<file path="src/rtl/alu_scheduler_if.sv">
// Operation request and result handshake bundle between the two requesters,
// the shared-ALU scheduler and the result consumer.
interface alu_scheduler_if #(
  parameter int DATA_WIDTH = 16
);
  logic                  req0_valid;
  logic                  req0_ready;
  logic [2:0]            req0_oc;
  logic [DATA_WIDTH-1:0] req0_a;
  logic [DATA_WIDTH-1:0] req0_b;
  logic                  req1_valid;
  logic                  req1_ready;
  logic [2:0]            req1_oc;
  logic [DATA_WIDTH-1:0] req1_a;
  logic [DATA_WIDTH-1:0] req1_b;
  logic                  res_valid;
  logic                  res_ready;
  logic [DATA_WIDTH-1:0] res_data;
  logic                  res_id;
  logic                  res_err;

  modport slave (
    input  req0_valid, req0_oc, req0_a, req0_b,
    input  req1_valid, req1_oc, req1_a, req1_b,
    input  res_ready,
    output req0_ready, req1_ready,
    output res_valid, res_data, res_id, res_err
  );

  modport master (
    output req0_valid, req0_oc, req0_a, req0_b,
    output req1_valid, req1_oc, req1_a, req1_b,
    output res_ready,
    input  req0_ready, req1_ready,
    input  res_valid, res_data, res_id, res_err
  );
endinterface

</file>
<file path="src/rtl/alu_scheduler.sv">
// Round-robin scheduler sharing one combinational ALU between two requesters;
// each accepted operation is executed once and returned with its requester ID.
module alu #(
  parameter int DATA_WIDTH = 16
) (
  input  logic [2:0]            oc,
  input  logic [DATA_WIDTH-1:0] a,
  input  logic [DATA_WIDTH-1:0] b,
  output logic [DATA_WIDTH-1:0] f
);
  // Opcode decode; divide by zero yields zero here and is flagged upstream
  always_comb begin
    f = '0;
    case (oc)
      3'b000: f = a + b;
      3'b001: f = a - b;
      3'b010: f = a * b;
      3'b011: begin
        if (b == '0) begin
          f = '0;
        end else begin
          f = a / b;
        end
      end
      3'b100: f = ~a;
      3'b101: f = a ^ b;
      3'b110: f = a | b;
      3'b111: f = a & b;
      default: f = '0;
    endcase
  end
endmodule

module alu_scheduler #(
  parameter int DATA_WIDTH = 16
) (
  input  logic            clk,
  input  logic            rst_n,
  alu_scheduler_if.slave  bus
);
  typedef enum logic [1:0] {
    IDLE = 2'd0,
    EXEC = 2'd1,
    DONE = 2'd2
  } state_t;

  state_t                state_r;
  state_t                next_state_s;
  logic                  last_grant_r;
  logic                  grant0_s;
  logic                  grant1_s;
  logic                  accept_s;
  logic [2:0]            oc_r;
  logic [DATA_WIDTH-1:0] a_r;
  logic [DATA_WIDTH-1:0] b_r;
  logic                  id_r;
  logic [DATA_WIDTH-1:0] alu_f_s;
  logic                  res_valid_r;
  logic [DATA_WIDTH-1:0] res_data_r;
  logic                  res_id_r;
  logic                  res_err_r;

  alu #(.DATA_WIDTH(DATA_WIDTH)) u_alu (
    .oc (oc_r),
    .a  (a_r),
    .b  (b_r),
    .f  (alu_f_s)
  );

  // State register
  always_ff @(posedge clk or negedge rst_n) begin
    if (!rst_n) begin
      state_r <= IDLE;
    end else begin
      state_r <= next_state_s;
    end
  end

  // Arbitration and next state; rst_n gating keeps both readies low in reset
  always_comb begin
    grant0_s     = 1'b0;
    grant1_s     = 1'b0;
    next_state_s = state_r;
    case (state_r)
      IDLE: begin
        grant0_s = rst_n & bus.req0_valid & (~bus.req1_valid | last_grant_r);
        grant1_s = rst_n & bus.req1_valid & (~bus.req0_valid | ~last_grant_r);
        if (grant0_s || grant1_s) begin
          next_state_s = EXEC;
        end else begin
          next_state_s = IDLE;
        end
      end
      EXEC: next_state_s = DONE;
      DONE: begin
        if (bus.res_ready) begin
          next_state_s = IDLE;
        end else begin
          next_state_s = DONE;
        end
      end
      default: next_state_s = IDLE;
    endcase
  end

  assign accept_s       = grant0_s | grant1_s;
  assign bus.req0_ready = grant0_s;
  assign bus.req1_ready = grant1_s;

  // Capture the winning request; inputs are ignored after this edge
  always_ff @(posedge clk or negedge rst_n) begin
    if (!rst_n) begin
      oc_r         <= 3'b000;
      a_r          <= '0;
      b_r          <= '0;
      id_r         <= 1'b0;
      last_grant_r <= 1'b1;
    end else if (accept_s) begin
      oc_r         <= grant1_s ? bus.req1_oc : bus.req0_oc;
      a_r          <= grant1_s ? bus.req1_a  : bus.req0_a;
      b_r          <= grant1_s ? bus.req1_b  : bus.req0_b;
      id_r         <= grant1_s;
      last_grant_r <= grant1_s;
    end
  end

  // Result register: loaded in EXEC, held through DONE, released on handshake
  always_ff @(posedge clk or negedge rst_n) begin
    if (!rst_n) begin
      res_valid_r <= 1'b0;
      res_data_r  <= '0;
      res_id_r    <= 1'b0;
      res_err_r   <= 1'b0;
    end else if (state_r == EXEC) begin
      res_valid_r <= 1'b1;
      res_id_r    <= id_r;
      if (oc_r == 3'b011 && b_r == '0) begin
        res_data_r <= '1;
        res_err_r  <= 1'b1;
      end else begin
        res_data_r <= alu_f_s;
        res_err_r  <= 1'b0;
      end
    end else if (state_r == DONE && bus.res_ready) begin
      res_valid_r <= 1'b0;
    end
  end

  assign bus.res_valid = res_valid_r;
  assign bus.res_data  = res_data_r;
  assign bus.res_id    = res_id_r;
  assign bus.res_err   = res_err_r;
endmodule

</file>
<file path="src/flat_wrapper.sv">
// flat-port wrapper written by rule: the top's interface ports become plain ports
module alu_scheduler_flat 
#(
  parameter int DATA_WIDTH = 16
)
  (clk, rst_n, bus_req0_valid, bus_req0_oc, bus_req0_a, bus_req0_b, bus_req1_valid, bus_req1_oc, bus_req1_a, bus_req1_b, bus_res_ready, bus_req0_ready, bus_req1_ready, bus_res_valid, bus_res_data, bus_res_id, bus_res_err);
  alu_scheduler_if #(.DATA_WIDTH(DATA_WIDTH)) bus_i ();
  input  logic clk;
  input  logic rst_n;
  input wire logic [$bits(bus_i.req0_valid)-1:0] bus_req0_valid;
  input wire logic [$bits(bus_i.req0_oc)-1:0] bus_req0_oc;
  input wire logic [$bits(bus_i.req0_a)-1:0] bus_req0_a;
  input wire logic [$bits(bus_i.req0_b)-1:0] bus_req0_b;
  input wire logic [$bits(bus_i.req1_valid)-1:0] bus_req1_valid;
  input wire logic [$bits(bus_i.req1_oc)-1:0] bus_req1_oc;
  input wire logic [$bits(bus_i.req1_a)-1:0] bus_req1_a;
  input wire logic [$bits(bus_i.req1_b)-1:0] bus_req1_b;
  input wire logic [$bits(bus_i.res_ready)-1:0] bus_res_ready;
  output wire logic [$bits(bus_i.req0_ready)-1:0] bus_req0_ready;
  output wire logic [$bits(bus_i.req1_ready)-1:0] bus_req1_ready;
  output wire logic [$bits(bus_i.res_valid)-1:0] bus_res_valid;
  output wire logic [$bits(bus_i.res_data)-1:0] bus_res_data;
  output wire logic [$bits(bus_i.res_id)-1:0] bus_res_id;
  output wire logic [$bits(bus_i.res_err)-1:0] bus_res_err;
  assign bus_i.req0_valid = bus_req0_valid;
  assign bus_i.req0_oc = bus_req0_oc;
  assign bus_i.req0_a = bus_req0_a;
  assign bus_i.req0_b = bus_req0_b;
  assign bus_i.req1_valid = bus_req1_valid;
  assign bus_i.req1_oc = bus_req1_oc;
  assign bus_i.req1_a = bus_req1_a;
  assign bus_i.req1_b = bus_req1_b;
  assign bus_i.res_ready = bus_res_ready;
  assign bus_req0_ready = bus_i.req0_ready;
  assign bus_req1_ready = bus_i.req1_ready;
  assign bus_res_valid = bus_i.res_valid;
  assign bus_res_data = bus_i.res_data;
  assign bus_res_id = bus_i.res_id;
  assign bus_res_err = bus_i.res_err;
  alu_scheduler #(.DATA_WIDTH(DATA_WIDTH)) u_core (.clk(clk), .rst_n(rst_n), .bus(bus_i));
endmodule
</file>
<file path="config.mk">
export PLATFORM = asap7
export DESIGN_NAME = alu_scheduler_flat
export DESIGN_NICKNAME = d
export VERILOG_FILES = /design/src/rtl/alu_scheduler_if.sv /design/src/rtl/alu_scheduler.sv /design/src/flat_wrapper.sv
export SDC_FILE = /design/constraint.sdc
export NUM_CORES = 1
export LEC_CHECK = 0
export BUFFER_PORTS_ARGS = -buffer_cell BUFx2_ASAP7_75t_R
export CAP_MARGIN = 25
export CORE_MARGIN = 3
export CORE_UTILIZATION = 58
export CORNER = TC
export CTS_BUF_LIST = BUFx4_ASAP7_75t_R
export CTS_CLUSTER_DIAMETER = 8
export DETAILED_ROUTE_END_ITERATION = 12
export HOLD_SLACK_MARGIN = 6.0
export PLACE_DENSITY = 0.81
export SLEW_MARGIN = 20
export SYNTH_ARGS = -nofsm -noshare
export SYNTH_HDL_FRONTEND = slang
export SYNTH_SLANG_ARGS = --single-unit
</file>
<file path="constraint.sdc">
# times in ps, capacitances in fF
create_clock -name clk -period 2950 [get_ports clk]
set_input_delay 147.5 -clock clk [delete_from_list [all_inputs] [get_ports clk]]
set_output_delay 147.5 -clock clk [all_outputs]
set_load 1 [all_outputs]
</file>
==> impl_metrics.json, run 1 <==
{
  "synth_ff_type": "DFFASRHQNx1",
  "use_m2": 0.242,
  "yosysSeqAreaShare": 0.0710,
  "insertion_delay_ps": 72,
  "finalWirelength_um": 8690,
  "max-cap-violations": 0,
  "synth_comb_area_leader": "compound AO/OA/AOI/OAI gates",
  "root_buffer": "BUFx4",
  "r2r-end": "u_core.bus.res_data[0]",
  "min_to": "u_core.bus.res_data[1]",
  "chipWidth_um": 29.1,
  "whs_ps": 58.7,
  "rsz0062_at_grt": "yes",
  "critPathSlowestCell": "DFFASRHQNx1",
  "cp_common_cell": "BUFx3",
  "rrSetupSlack_ps": 1,
  "ys_ff_latch": 58,
  "cts_tree": "built",
  "clkTransAtPathRegs_ps": 24,
  "grt_pass1_vias": 24000,
  "grt_pass1_wl_um": 12800,
  "h-tree-depth": 3,
  "reg2reg_depth": 93,
  "rows": 84,
  "min_period_over_period": 1.00,
  "synth_compound_area_frac": 0.310,
  "holdCritStartpoint": "u_core.bus.res_data[1]",
  "initialDrtViolationCount": 714,
  "grt_overflow_total": 0,
  "syn-mean-instance-area_um2": 0.116,
  "clock_sinks": 58,
  "hold_viol": 0,
  "ant_nets": 0,
  "fin_crit_ps": 2949,
  "async_flop_share": 1.00,
  "status": "finished, final reports clean",
  "relSlewSlack": 0.223,
  "timing.rr.start": "u_core.b_r[15]",
  "pin_count": 96,
  "end_kind": "flip-flop",
  "antennaDiodeCount": 0,
  "grt.busiest_layer": "M3",
  "m4_usage": 0.0467,
  "cts_made_buffers": 9,
  "synthAdderAreaFrac": 0.0939,
  "critPathKind": "flip-flop to flip-flop",
  "die_h_um": 29.1,
  "cpPeakStageDelay_ps": 67,
  "fillerInstances": 2578,
  "crit_start": "u_core.b_r[15]",
  "fin_nets": 3002,
  "arrival_ps": 3013,
  "grt_max_degree": 65,
  "final_common_cell": "XNOR2x2",
  "fp.coreArea_um2": 523,
  "worstMarginPinSlew_ps": 249,
  "start_util": 0.592,
  "syn_area_um2": 310,
  "synth-xor-area-share": 0.153,
  "hold_path_depth": 1,
  "first_pass_iters": 6,
  "viasPerCell": 9.01,
  "crit_fanout": 8,
  "setup_viol": 0,
  "vias": 27200,
  "synth_warnings": 1,
  "synthCells": 2671,
  "critPathLaunchType": "flip-flop",
  "drv_slew": 0,
  "fmax_mhz": 339,
  "port-buffer-count": 95,
  "m3_usage": 0.245,
  "dieArea_um2": 847,
  "wl_per_cell_um": 2.88,
  "gp_congestion": 0.615,
  "hold_class": "flip-flop to flip-flop",
  "hpwl_um": 6260,
  "drive_gt1_frac": 0.475,
  "required_ps": 3014,
  "final_cell_mix": "248 x XNOR2x2, 224 x INVx1, 184 x NAND2x1",
  "drc": 0,
  "syn2layout_area_growth_pct": 7.06,
  "cts.path.max_buffers": 2,
  "post_synth_num_cell_types": 53,
  "grt_use_total": 0.115,
  "fin_skew_ps": 6.44,
  "synthSimpleGateAreaFrac": 0.288
}
critical path, delay by kind of cell, from the launching register on:
| kind | cells | cell delay (ps) |
|---|---|---|
| compound gates | 37 | 1145 |
| simple gates | 27 | 835 |
| buf+inv | 14 | 341 |
| xor+xnor | 9 | 334 |
| fa+ha+maj | 6 | 198 |
| flops | 1 | 67 |
metrics by stage:
stage | TNS [ps] | util | worst slack (ps) | area, um2 | std cells
final | 0 | 0.634 | 1.11 | 332 | 3016
after global routing | -57.1 | 0.634 | -57.1 | 332 | 3016
after global placement | -33.4 | 0.608 | -33.4 | 318 | 2889
after floorplan | -17.2 | - | -17.2 | 314 | 2728
after CTS | 0 | 0.617 | 0.182 | 323 | 2934
after detailed placement | -75.5 | 0.608 | -75.5 | 318 | 2889
Yosys cell counts (58+ instances only):
| cell type | number | area share |
|---|---|---|
| AND2x2 | 137 | 0.039 |
| AND3x1 | 95 | 0.027 |
| AO21x1 | 146 | 0.041 |
| BUFx2 | 168 | 0.040 |
| DFFASRHQNx1 | 58 | 0.071 |
| FAx1 | 84 | 0.055 |
| INVx1 | 229 | 0.032 |
| MAJx2 | 91 | 0.039 |
| NAND2x1 | 188 | 0.053 |
| NOR2x1 | 160 | 0.045 |
| OA211x2 | 148 | 0.056 |
| OA21x2 | 150 | 0.049 |
| OAI21x1 | 63 | 0.024 |
| OR2x2 | 73 | 0.021 |
| OR3x1 | 110 | 0.031 |
| XNOR2x2 | 248 | 0.13 |
what timing repair did:
item | 4_1_cts | 5_1_grt
setup endpoints to repair | 1 | 1
setup buffers | 27 | 80
cloned | 2 | 2
gates resized for setup | 18 | 24
pin swaps | 25 | 85
hold buffers | 0 | 0
sequential cells by signal (all words and copies together) (netlist names):
signal and count:
u_core.b_r 16, u_core.bus.res_data 16, u_core.bus.res_id 1, u_core.last_grant_r 1, u_core.state_r 2, u_core.a_r 16, u_core.bus.res_err 1, u_core.oc_r 3
u_core.id_r 1, u_core.bus.res_valid 1
how the worst max path moves through the flow:
stage	end	slack [ps]
floorplan	u_core.bus.res_data[0]	-17
global placement	u_core.bus.res_data[0]	-33
detailed placement	u_core.bus.res_data[0]	-76
CTS	u_core.bus.res_data[0]	0.2
global route	u_core.bus.res_data[0]	-57
finish	u_core.bus.res_data[0]	1
area by class of cell:
cell class	count	area, um2	area share
multi-input cells	2185	264	0.796
repair buffers	302	26.3	0.0792
flip-flops and latches	58	22.0	0.0663
inverters	229	10.1	0.0305
well taps	168	4.90	0.0148
tie cells	58	2.54	0.00765
clock buffers	9	0.919	0.00277
clock inverters	7	0.846	0.00255
cells by family after synthesis:
| family | Yosys count |
|---|---|
| AO/OA/AOI/OAI | 772 |
| XOR/XNOR | 295 |
| adder cells (fa/ha/maj) | 175 |
| buffers and inverters | 429 |
| flip-flops | 58 |
| other | 1 |
| AND/OR/NAND/NOR | 941 |
layer usage:
metal	wire length [um]	part of all wire	up-vias
M1	-	-	9534
M2	2460	0.28	14600
M3	4380	0.50	2755
M4	1640	0.19	244
M5	196	0.023	8
M6	8	0.00092	0
M7	0	0	-
Power of run 1 is not shown: default switching activity piles up to over one toggle a cycle in this logic, so the estimate is an artifact.
==> inputs of run 2 (changes only) <==
- CORE_ASPECT_RATIO: unset -> 0.75
==> run 2 against run 1 <==
Non-clock buffer count down 31. Flip-flop and latch count unchanged. Critical path depth down 5. Setup slack better by 44 ps. Utilization down 0.81 points. Routed wire length up 0.94%. Cell count down 0.46%. Register-to-register slack better by 44 ps. Hold slack worse by 0.67 ps.
==> impl_metrics.json, run 2 (synthesis results as in run 1) <==
{
  "arrival_ps": 2956,
  "cts_tree": "built",
  "start_util": 0.590,
  "fmax_mhz": 344,
  "clkTransAtPathRegs_ps": 24,
  "hold_class": "flip-flop to flip-flop",
  "fillerInstances": 2646,
  "cts.path.max_buffers": 2,
  "grt_pass1_wl_um": 12900,
  "viasPerCell": 9.01,
  "worstMarginPinSlew_ps": 243,
  "rows": 73,
  "hold_viol": 0,
  "grt_max_degree": 69,
  "relSlewSlack": 0.241,
  "final_common_cell": "XNOR2x2",
  "grt_use_total": 0.117,
  "critPathLaunchType": "flip-flop",
  "placed_area_um2": 320,
  "antennaDiodeCount": 0,
  "crit_buf_inv": 11,
  "die_h_um": 26.0,
  "pin_count": 96,
  "cts_made_buffers": 9,
  "fin_nets": 2973,
  "first_pass_iters": 4,
  "fin_tns_setup_ps": 0,
  "dieArea_um2": 850,
  "drv_slew": 0,
  "min_period_over_period": 0.985,
  "initialDrtViolationCount": 824,
  "required_ps": 3001,
  "fp.coreArea_um2": 525,
  "fin_area_um2": 328,
  "vias": 27100,
  "syn2layout_area_growth_pct": 6.05,
  "hold_buffers": 0,
  "status": "finished, final reports clean",
  "cp_common_cell": "OA21x2",
  "port-buffer-count": 95,
  "fin_skew_ps": 4.56,
  "wl_m2_um": 2690,
  "h-tree-depth": 3,
  "chipWidth_um": 32.7,
  "setup_viol": 0,
  "max-cap-violations": 0,
  "drive_gt1_frac": 0.466,
  "critPathKind": "flip-flop to flip-flop",
  "hpwl_um": 6510,
  "clock_sinks": 58,
  "cpPeakStageDelay_ps": 67,
  "end_kind": "flip-flop",
  "ant_nets": 0,
  "drc": 0,
  "final_cell_mix": "248 x XNOR2x2, 224 x INVx1, 186 x NAND2x1",
  "grt_overflow_total": 0,
  "root_buffer": "BUFx4",
  "fin_crit_ps": 2905,
  "crit_fanout": 10,
  "post-place-cells": 2925,
  "fin_cells": 3002,
  "rrSetupSlack_ps": 45,
  "gp_congestion": 0.625,
  "crit_family": "compound AO/OA/AOI/OAI gates",
  "insertion_delay_ps": 68,
  "m4_length_um": 1890,
  "grt_pass1_vias": 23600,
  "critPathSlowestCell": "DFFASRHQNx1",
  "finalWirelength_um": 8770,
  "wl_per_cell_um": 2.92,
  "wl_m3_um": 4010
}
run 2: cell types whose count changed in the layout (fill, tap and decap cells not counted), sizes merged:
cell	before	now
OA21	150	152
CKINVDC	1	0
INV	235	236
BUF	311	280
run 2: repair_timing:
action	CTS	global route
setup buffers	9	46
gates cloned	0	6
gates resized for setup	1	24
setup endpoints to repair	1	1
pin swaps	5	46
run 2: path summary, 6_finish.rpt:
kind,startpoint,end,cells past startpoint
setup / recovery,u_core.b_r[14],u_core.bus.res_data[0],88
hold / removal,u_core.bus.res_data[1],u_core.bus.res_data[1],1
setup reg to reg,u_core.b_r[14],u_core.bus.res_data[0],88
hold reg to reg,u_core.bus.res_data[1],u_core.bus.res_data[1],1
max in group asynchronous,rst_n,u_core.last_grant_r,2
min in group asynchronous,rst_n,u_core.a_r[3],2
run 2: area by class of cell:
cell class              count  area [um2]  share of cell area
clock buffers               9       0.919             0.00280
clock inverters             7       0.554             0.00169
inverters                 229        10.1              0.0308
multi-input cells        2187         264               0.803
flip-flops and latches     58        22.0              0.0669
well taps                 183        5.34              0.0162
tie cells                  58        2.54             0.00772
repair buffers            271        23.2              0.0706
run 2: worst register-to-register path, delay by kind of cell, from the launching register on:
kind	cells	stage delay, ps
buffers and inverters	11	282
AOI/OAI and AO/OA	32	1043
DFF	1	67
xor gates and xnor gates	10	369
adders and majority gates	4	133
and+or+nand+nor	31	995
run 2: per-layer routing:
layer,global-route usage,up-vias,share of wire
M1,-,9481,-
M2,0.272,14500,0.31
M3,0.226,2850,0.46
M4,0.0550,177,0.22
M5,0.0146,8,0.018
M6,0,2,0.00068
M7,0,-,0.00057
run 2: stage by stage:
stage	utilization	setup WS, ps	hold WS (ps)
2_1_floorplan	-	-17.2	55.2
3_3_place_gp	0.610	-5.24	58.4
3_5_place_dp	0.610	-48.4	59.0
4_1_cts	0.614	0.377	58.4
5_1_grt	0.626	-10.0	59.3
6_report	0.626	45.1	58.1
Power of run 2 is left out for the same reason.
==> inputs of run 3 (changes only) <==
- SYNTH_HIERARCHICAL: unset -> 1
- SYNTH_MINIMUM_KEEP_SIZE: unset -> 0
==> run 3 against run 2 <==
The run now ends with negative setup slack unresolved. Count of clock-buffer cells in the layout grew 1. Die area grew 0.26%. Global-route usage grew 0.49 points. Synthesized area grew 0.32%. Non-clock buffer count grew 254. Register-to-register slack lost 110 ps. Design area grew 6.6%.
==> impl_metrics.json, run 3 <==
{
  "port-buffer-count": 95,
  "multiInputGateArea_um2": 262,
  "critPathKind": "flip-flop to flip-flop",
  "finalWirelength_um": 9080,
  "final_cell_mix": "410 x BUFx3, 250 x AND2x2, 228 x INVx1",
  "fin_crit_ps": 3016,
  "grt_pass1_wl_um": 13600,
  "rrSetupSlack_ps": -66,
  "synthTopCellsByArea": "XNOR2x2 11%, AND2x2 7.1%, DFFASRHQNx1 7.1%",
  "required_ps": 2994,
  "crit_family": "compound AO/OA/AOI/OAI gates",
  "hold_viol": 0,
  "synthSimpleGateAreaFrac": 0.291,
  "fmax_mhz": 332,
  "cts_made_buffers": 9,
  "yosysSeqAreaShare": 0.0708,
  "pin_count": 96,
  "critPathSlowestCell": "DFFASRHQNx1",
  "chipWidth_um": 32.7,
  "first_pass_iters": 4,
  "critPathLaunchType": "flip-flop",
  "cts.path.max_buffers": 2,
  "grt_use_total": 0.122,
  "fin_nets": 3226,
  "worstMarginPinSlew_ps": 236,
  "cpPeakStageDelay_ps": 66,
  "synth_warnings": 34,
  "crit_fanout": 8,
  "insertion_delay_ps": 65,
  "gp_congestion": 0.631,
  "wl_m2_um": 2720,
  "hold_buffers": 0,
  "grt_max_degree": 60,
  "root_buffer": "BUFx4",
  "wl_m3_um": 4250,
  "fillerInstances": 2513,
  "synth_top_area_share": 0.112,
  "cts_tree": "built",
  "synth_ff_type": "DFFASRHQNx1",
  "crit_buf_inv": 12,
  "ant_nets": 0,
  "final_common_cell": "BUFx3",
  "rsz0062_at_grt": "yes",
  "grt_overflow_total": 0,
  "grt_pass1_vias": 25600,
  "fin_tns_setup_ps": -66.4,
  "fp.coreArea_um2": 526,
  "drc": 0,
  "status": "complete, but fails checks",
  "synth-xor-area-share": 0.143,
  "setup_viol": 1,
  "antennaDiodeCount": 0,
  "drive_gt1_frac": 0.517,
  "synthAdderAreaFrac": 0.0882,
  "end_kind": "flip-flop",
  "seq_area_um2": 22.0,
  "post_synth_num_cell_types": 60,
  "layout_setup_ws_ps": -66.4,
  "m4_length_um": 1840,
  "hold_class": "flip-flop to flip-flop",
  "hpwl_um": 7030,
  "violations": "negative setup slack",
  "relSlewSlack": 0.262,
  "start_util": 0.591,
  "fin_skew_ps": 4.88,
  "clock_sinks": 58,
  "synth_common_cells": "252 x AND2x2, 240 x INVx1, 217 x XNOR2x2, 182 x AO21x1, 157 x BUFx2",
  "rows": 73,
  "syn_area_um2": 311,
  "synth_compound_area_frac": 0.319,
  "yosys.area.top_type": "XNOR2x2",
  "ys_ff_latch": 58,
  "synthCells": 2666,
  "syn2layout_area_growth_pct": 12.7,
  "initialDrtViolationCount": 693,
  "dieArea_um2": 852,
  "synth_comb_area_leader": "compound AO/OA/AOI/OAI gates",
  "async_flop_share": 1.00,
  "min_period_over_period": 1.02,
  "vias": 28500,
  "clkTransAtPathRegs_ps": 24,
  "die_h_um": 26.0,
  "drv_slew": 0,
  "wl_per_cell_um": 2.79,
  "yosysMostFrequentCell": "AND2x2",
  "max-cap-violations": 0,
  "syn-mean-instance-area_um2": 0.117,
  "viasPerCell": 8.76,
  "h-tree-depth": 3,
  "arrival_ps": 3060
}
[run 3: changes by cell type after synthesis, moves of 13 or more]
| cell | before | now |
|---|---|---|
| AO21x2 | 2 | 16 |
| OA21x2 | 150 | 106 |
| NOR2x1 | 160 | 69 |
| OA22x2 | 13 | 51 |
| AND4x1 | 47 | 26 |
| NAND2x1 | 188 | 152 |
| OR4x1 | 38 | 52 |
| AO21x1 | 146 | 182 |
| XNOR2x2 | 248 | 217 |
| AO211x2 | 17 | 30 |
| OA211x2 | 148 | 79 |
| AND2x2 | 137 | 252 |
| AO32x1 | 16 | 30 |
| MAJx2 | 91 | 72 |
[run 3: logic make-up after synthesis]
group | count (synthesis)
xor+xnor | 276
fa+ha+maj | 160
buf+inv | 443
other cells | 1
flops | 58
simple gates | 946
compound gates | 782
[run 3: area by class of cell]
class / count / share of cell area
Multi-Input combinational cell: 2167 / 0.749
Inverter: 244 / 0.0311
Sequential cell: 58 / 0.0628
Clock buffer: 10 / 0.00291
Tie cell: 58 / 0.00724
Tap cell: 183 / 0.0152
Timing Repair Buffer: 525 / 0.131
Clock inverter: 6 / 0.00121
[run 3: per-layer routing]
layer  share of wire  track usage
M2              0.30        0.275
M3              0.47        0.243
M4              0.20       0.0520
M5             0.029       0.0215
M6           0.00088            0
M7                 0            0
[run 3: final timing paths]
| path | depth (start not counted) | from | end |
|---|---|---|---|
| setup / recovery | 97 | u_core/b_r[5] | u_core/bus.res_data[0] |
| hold / removal | 1 | u_core/bus.res_err | u_core/bus.res_err |
| setup reg to reg | 97 | u_core/b_r[5] | u_core/bus.res_data[0] |
| hold reg to reg | 1 | u_core/bus.res_err | u_core/bus.res_err |
| max in group asynchronous | 2 | rst_n | u_core/last_grant_r |
| min in group asynchronous | 2 | rst_n | u_core/id_r |
[run 3: repair_timing]
action                                  CTS  global route
gates cloned                              3             0
pin swaps                                26            29
setup buffers                            14            18
endpoints found under the setup margin    1             1
gates resized for setup                   8             3
[run 3: worst reg2reg max path, delay by kind of cell (launching register included)]
kind | cells | stage delay [ps]
xor+xnor | 6 | 204
flops | 1 | 66
compound gates | 46 | 1323
fa+ha+maj | 10 | 305
simple gates | 23 | 824
buf+inv | 12 | 274
[run 3: per-stage QoR]
| step | hold slack (ps) | setup slack, ps | instances | util | area, um2 |
|---|---|---|---|---|---|
| after floorplan | 55.0 | -173 | 2723 | - | 314 |
| after global placement | 56.6 | 4.50 | 3200 | 0.656 | 345 |
| after detailed placement | 57.7 | -42.6 | 3200 | 0.656 | 345 |
| after CTS | 57.1 | -29.0 | 3233 | 0.663 | 349 |
| after global routing | 58.9 | -123 | 3251 | 0.666 | 350 |
| final | 57.1 | -66.4 | 3251 | 0.666 | 350 |
Power of run 3 is left out for the same reason.
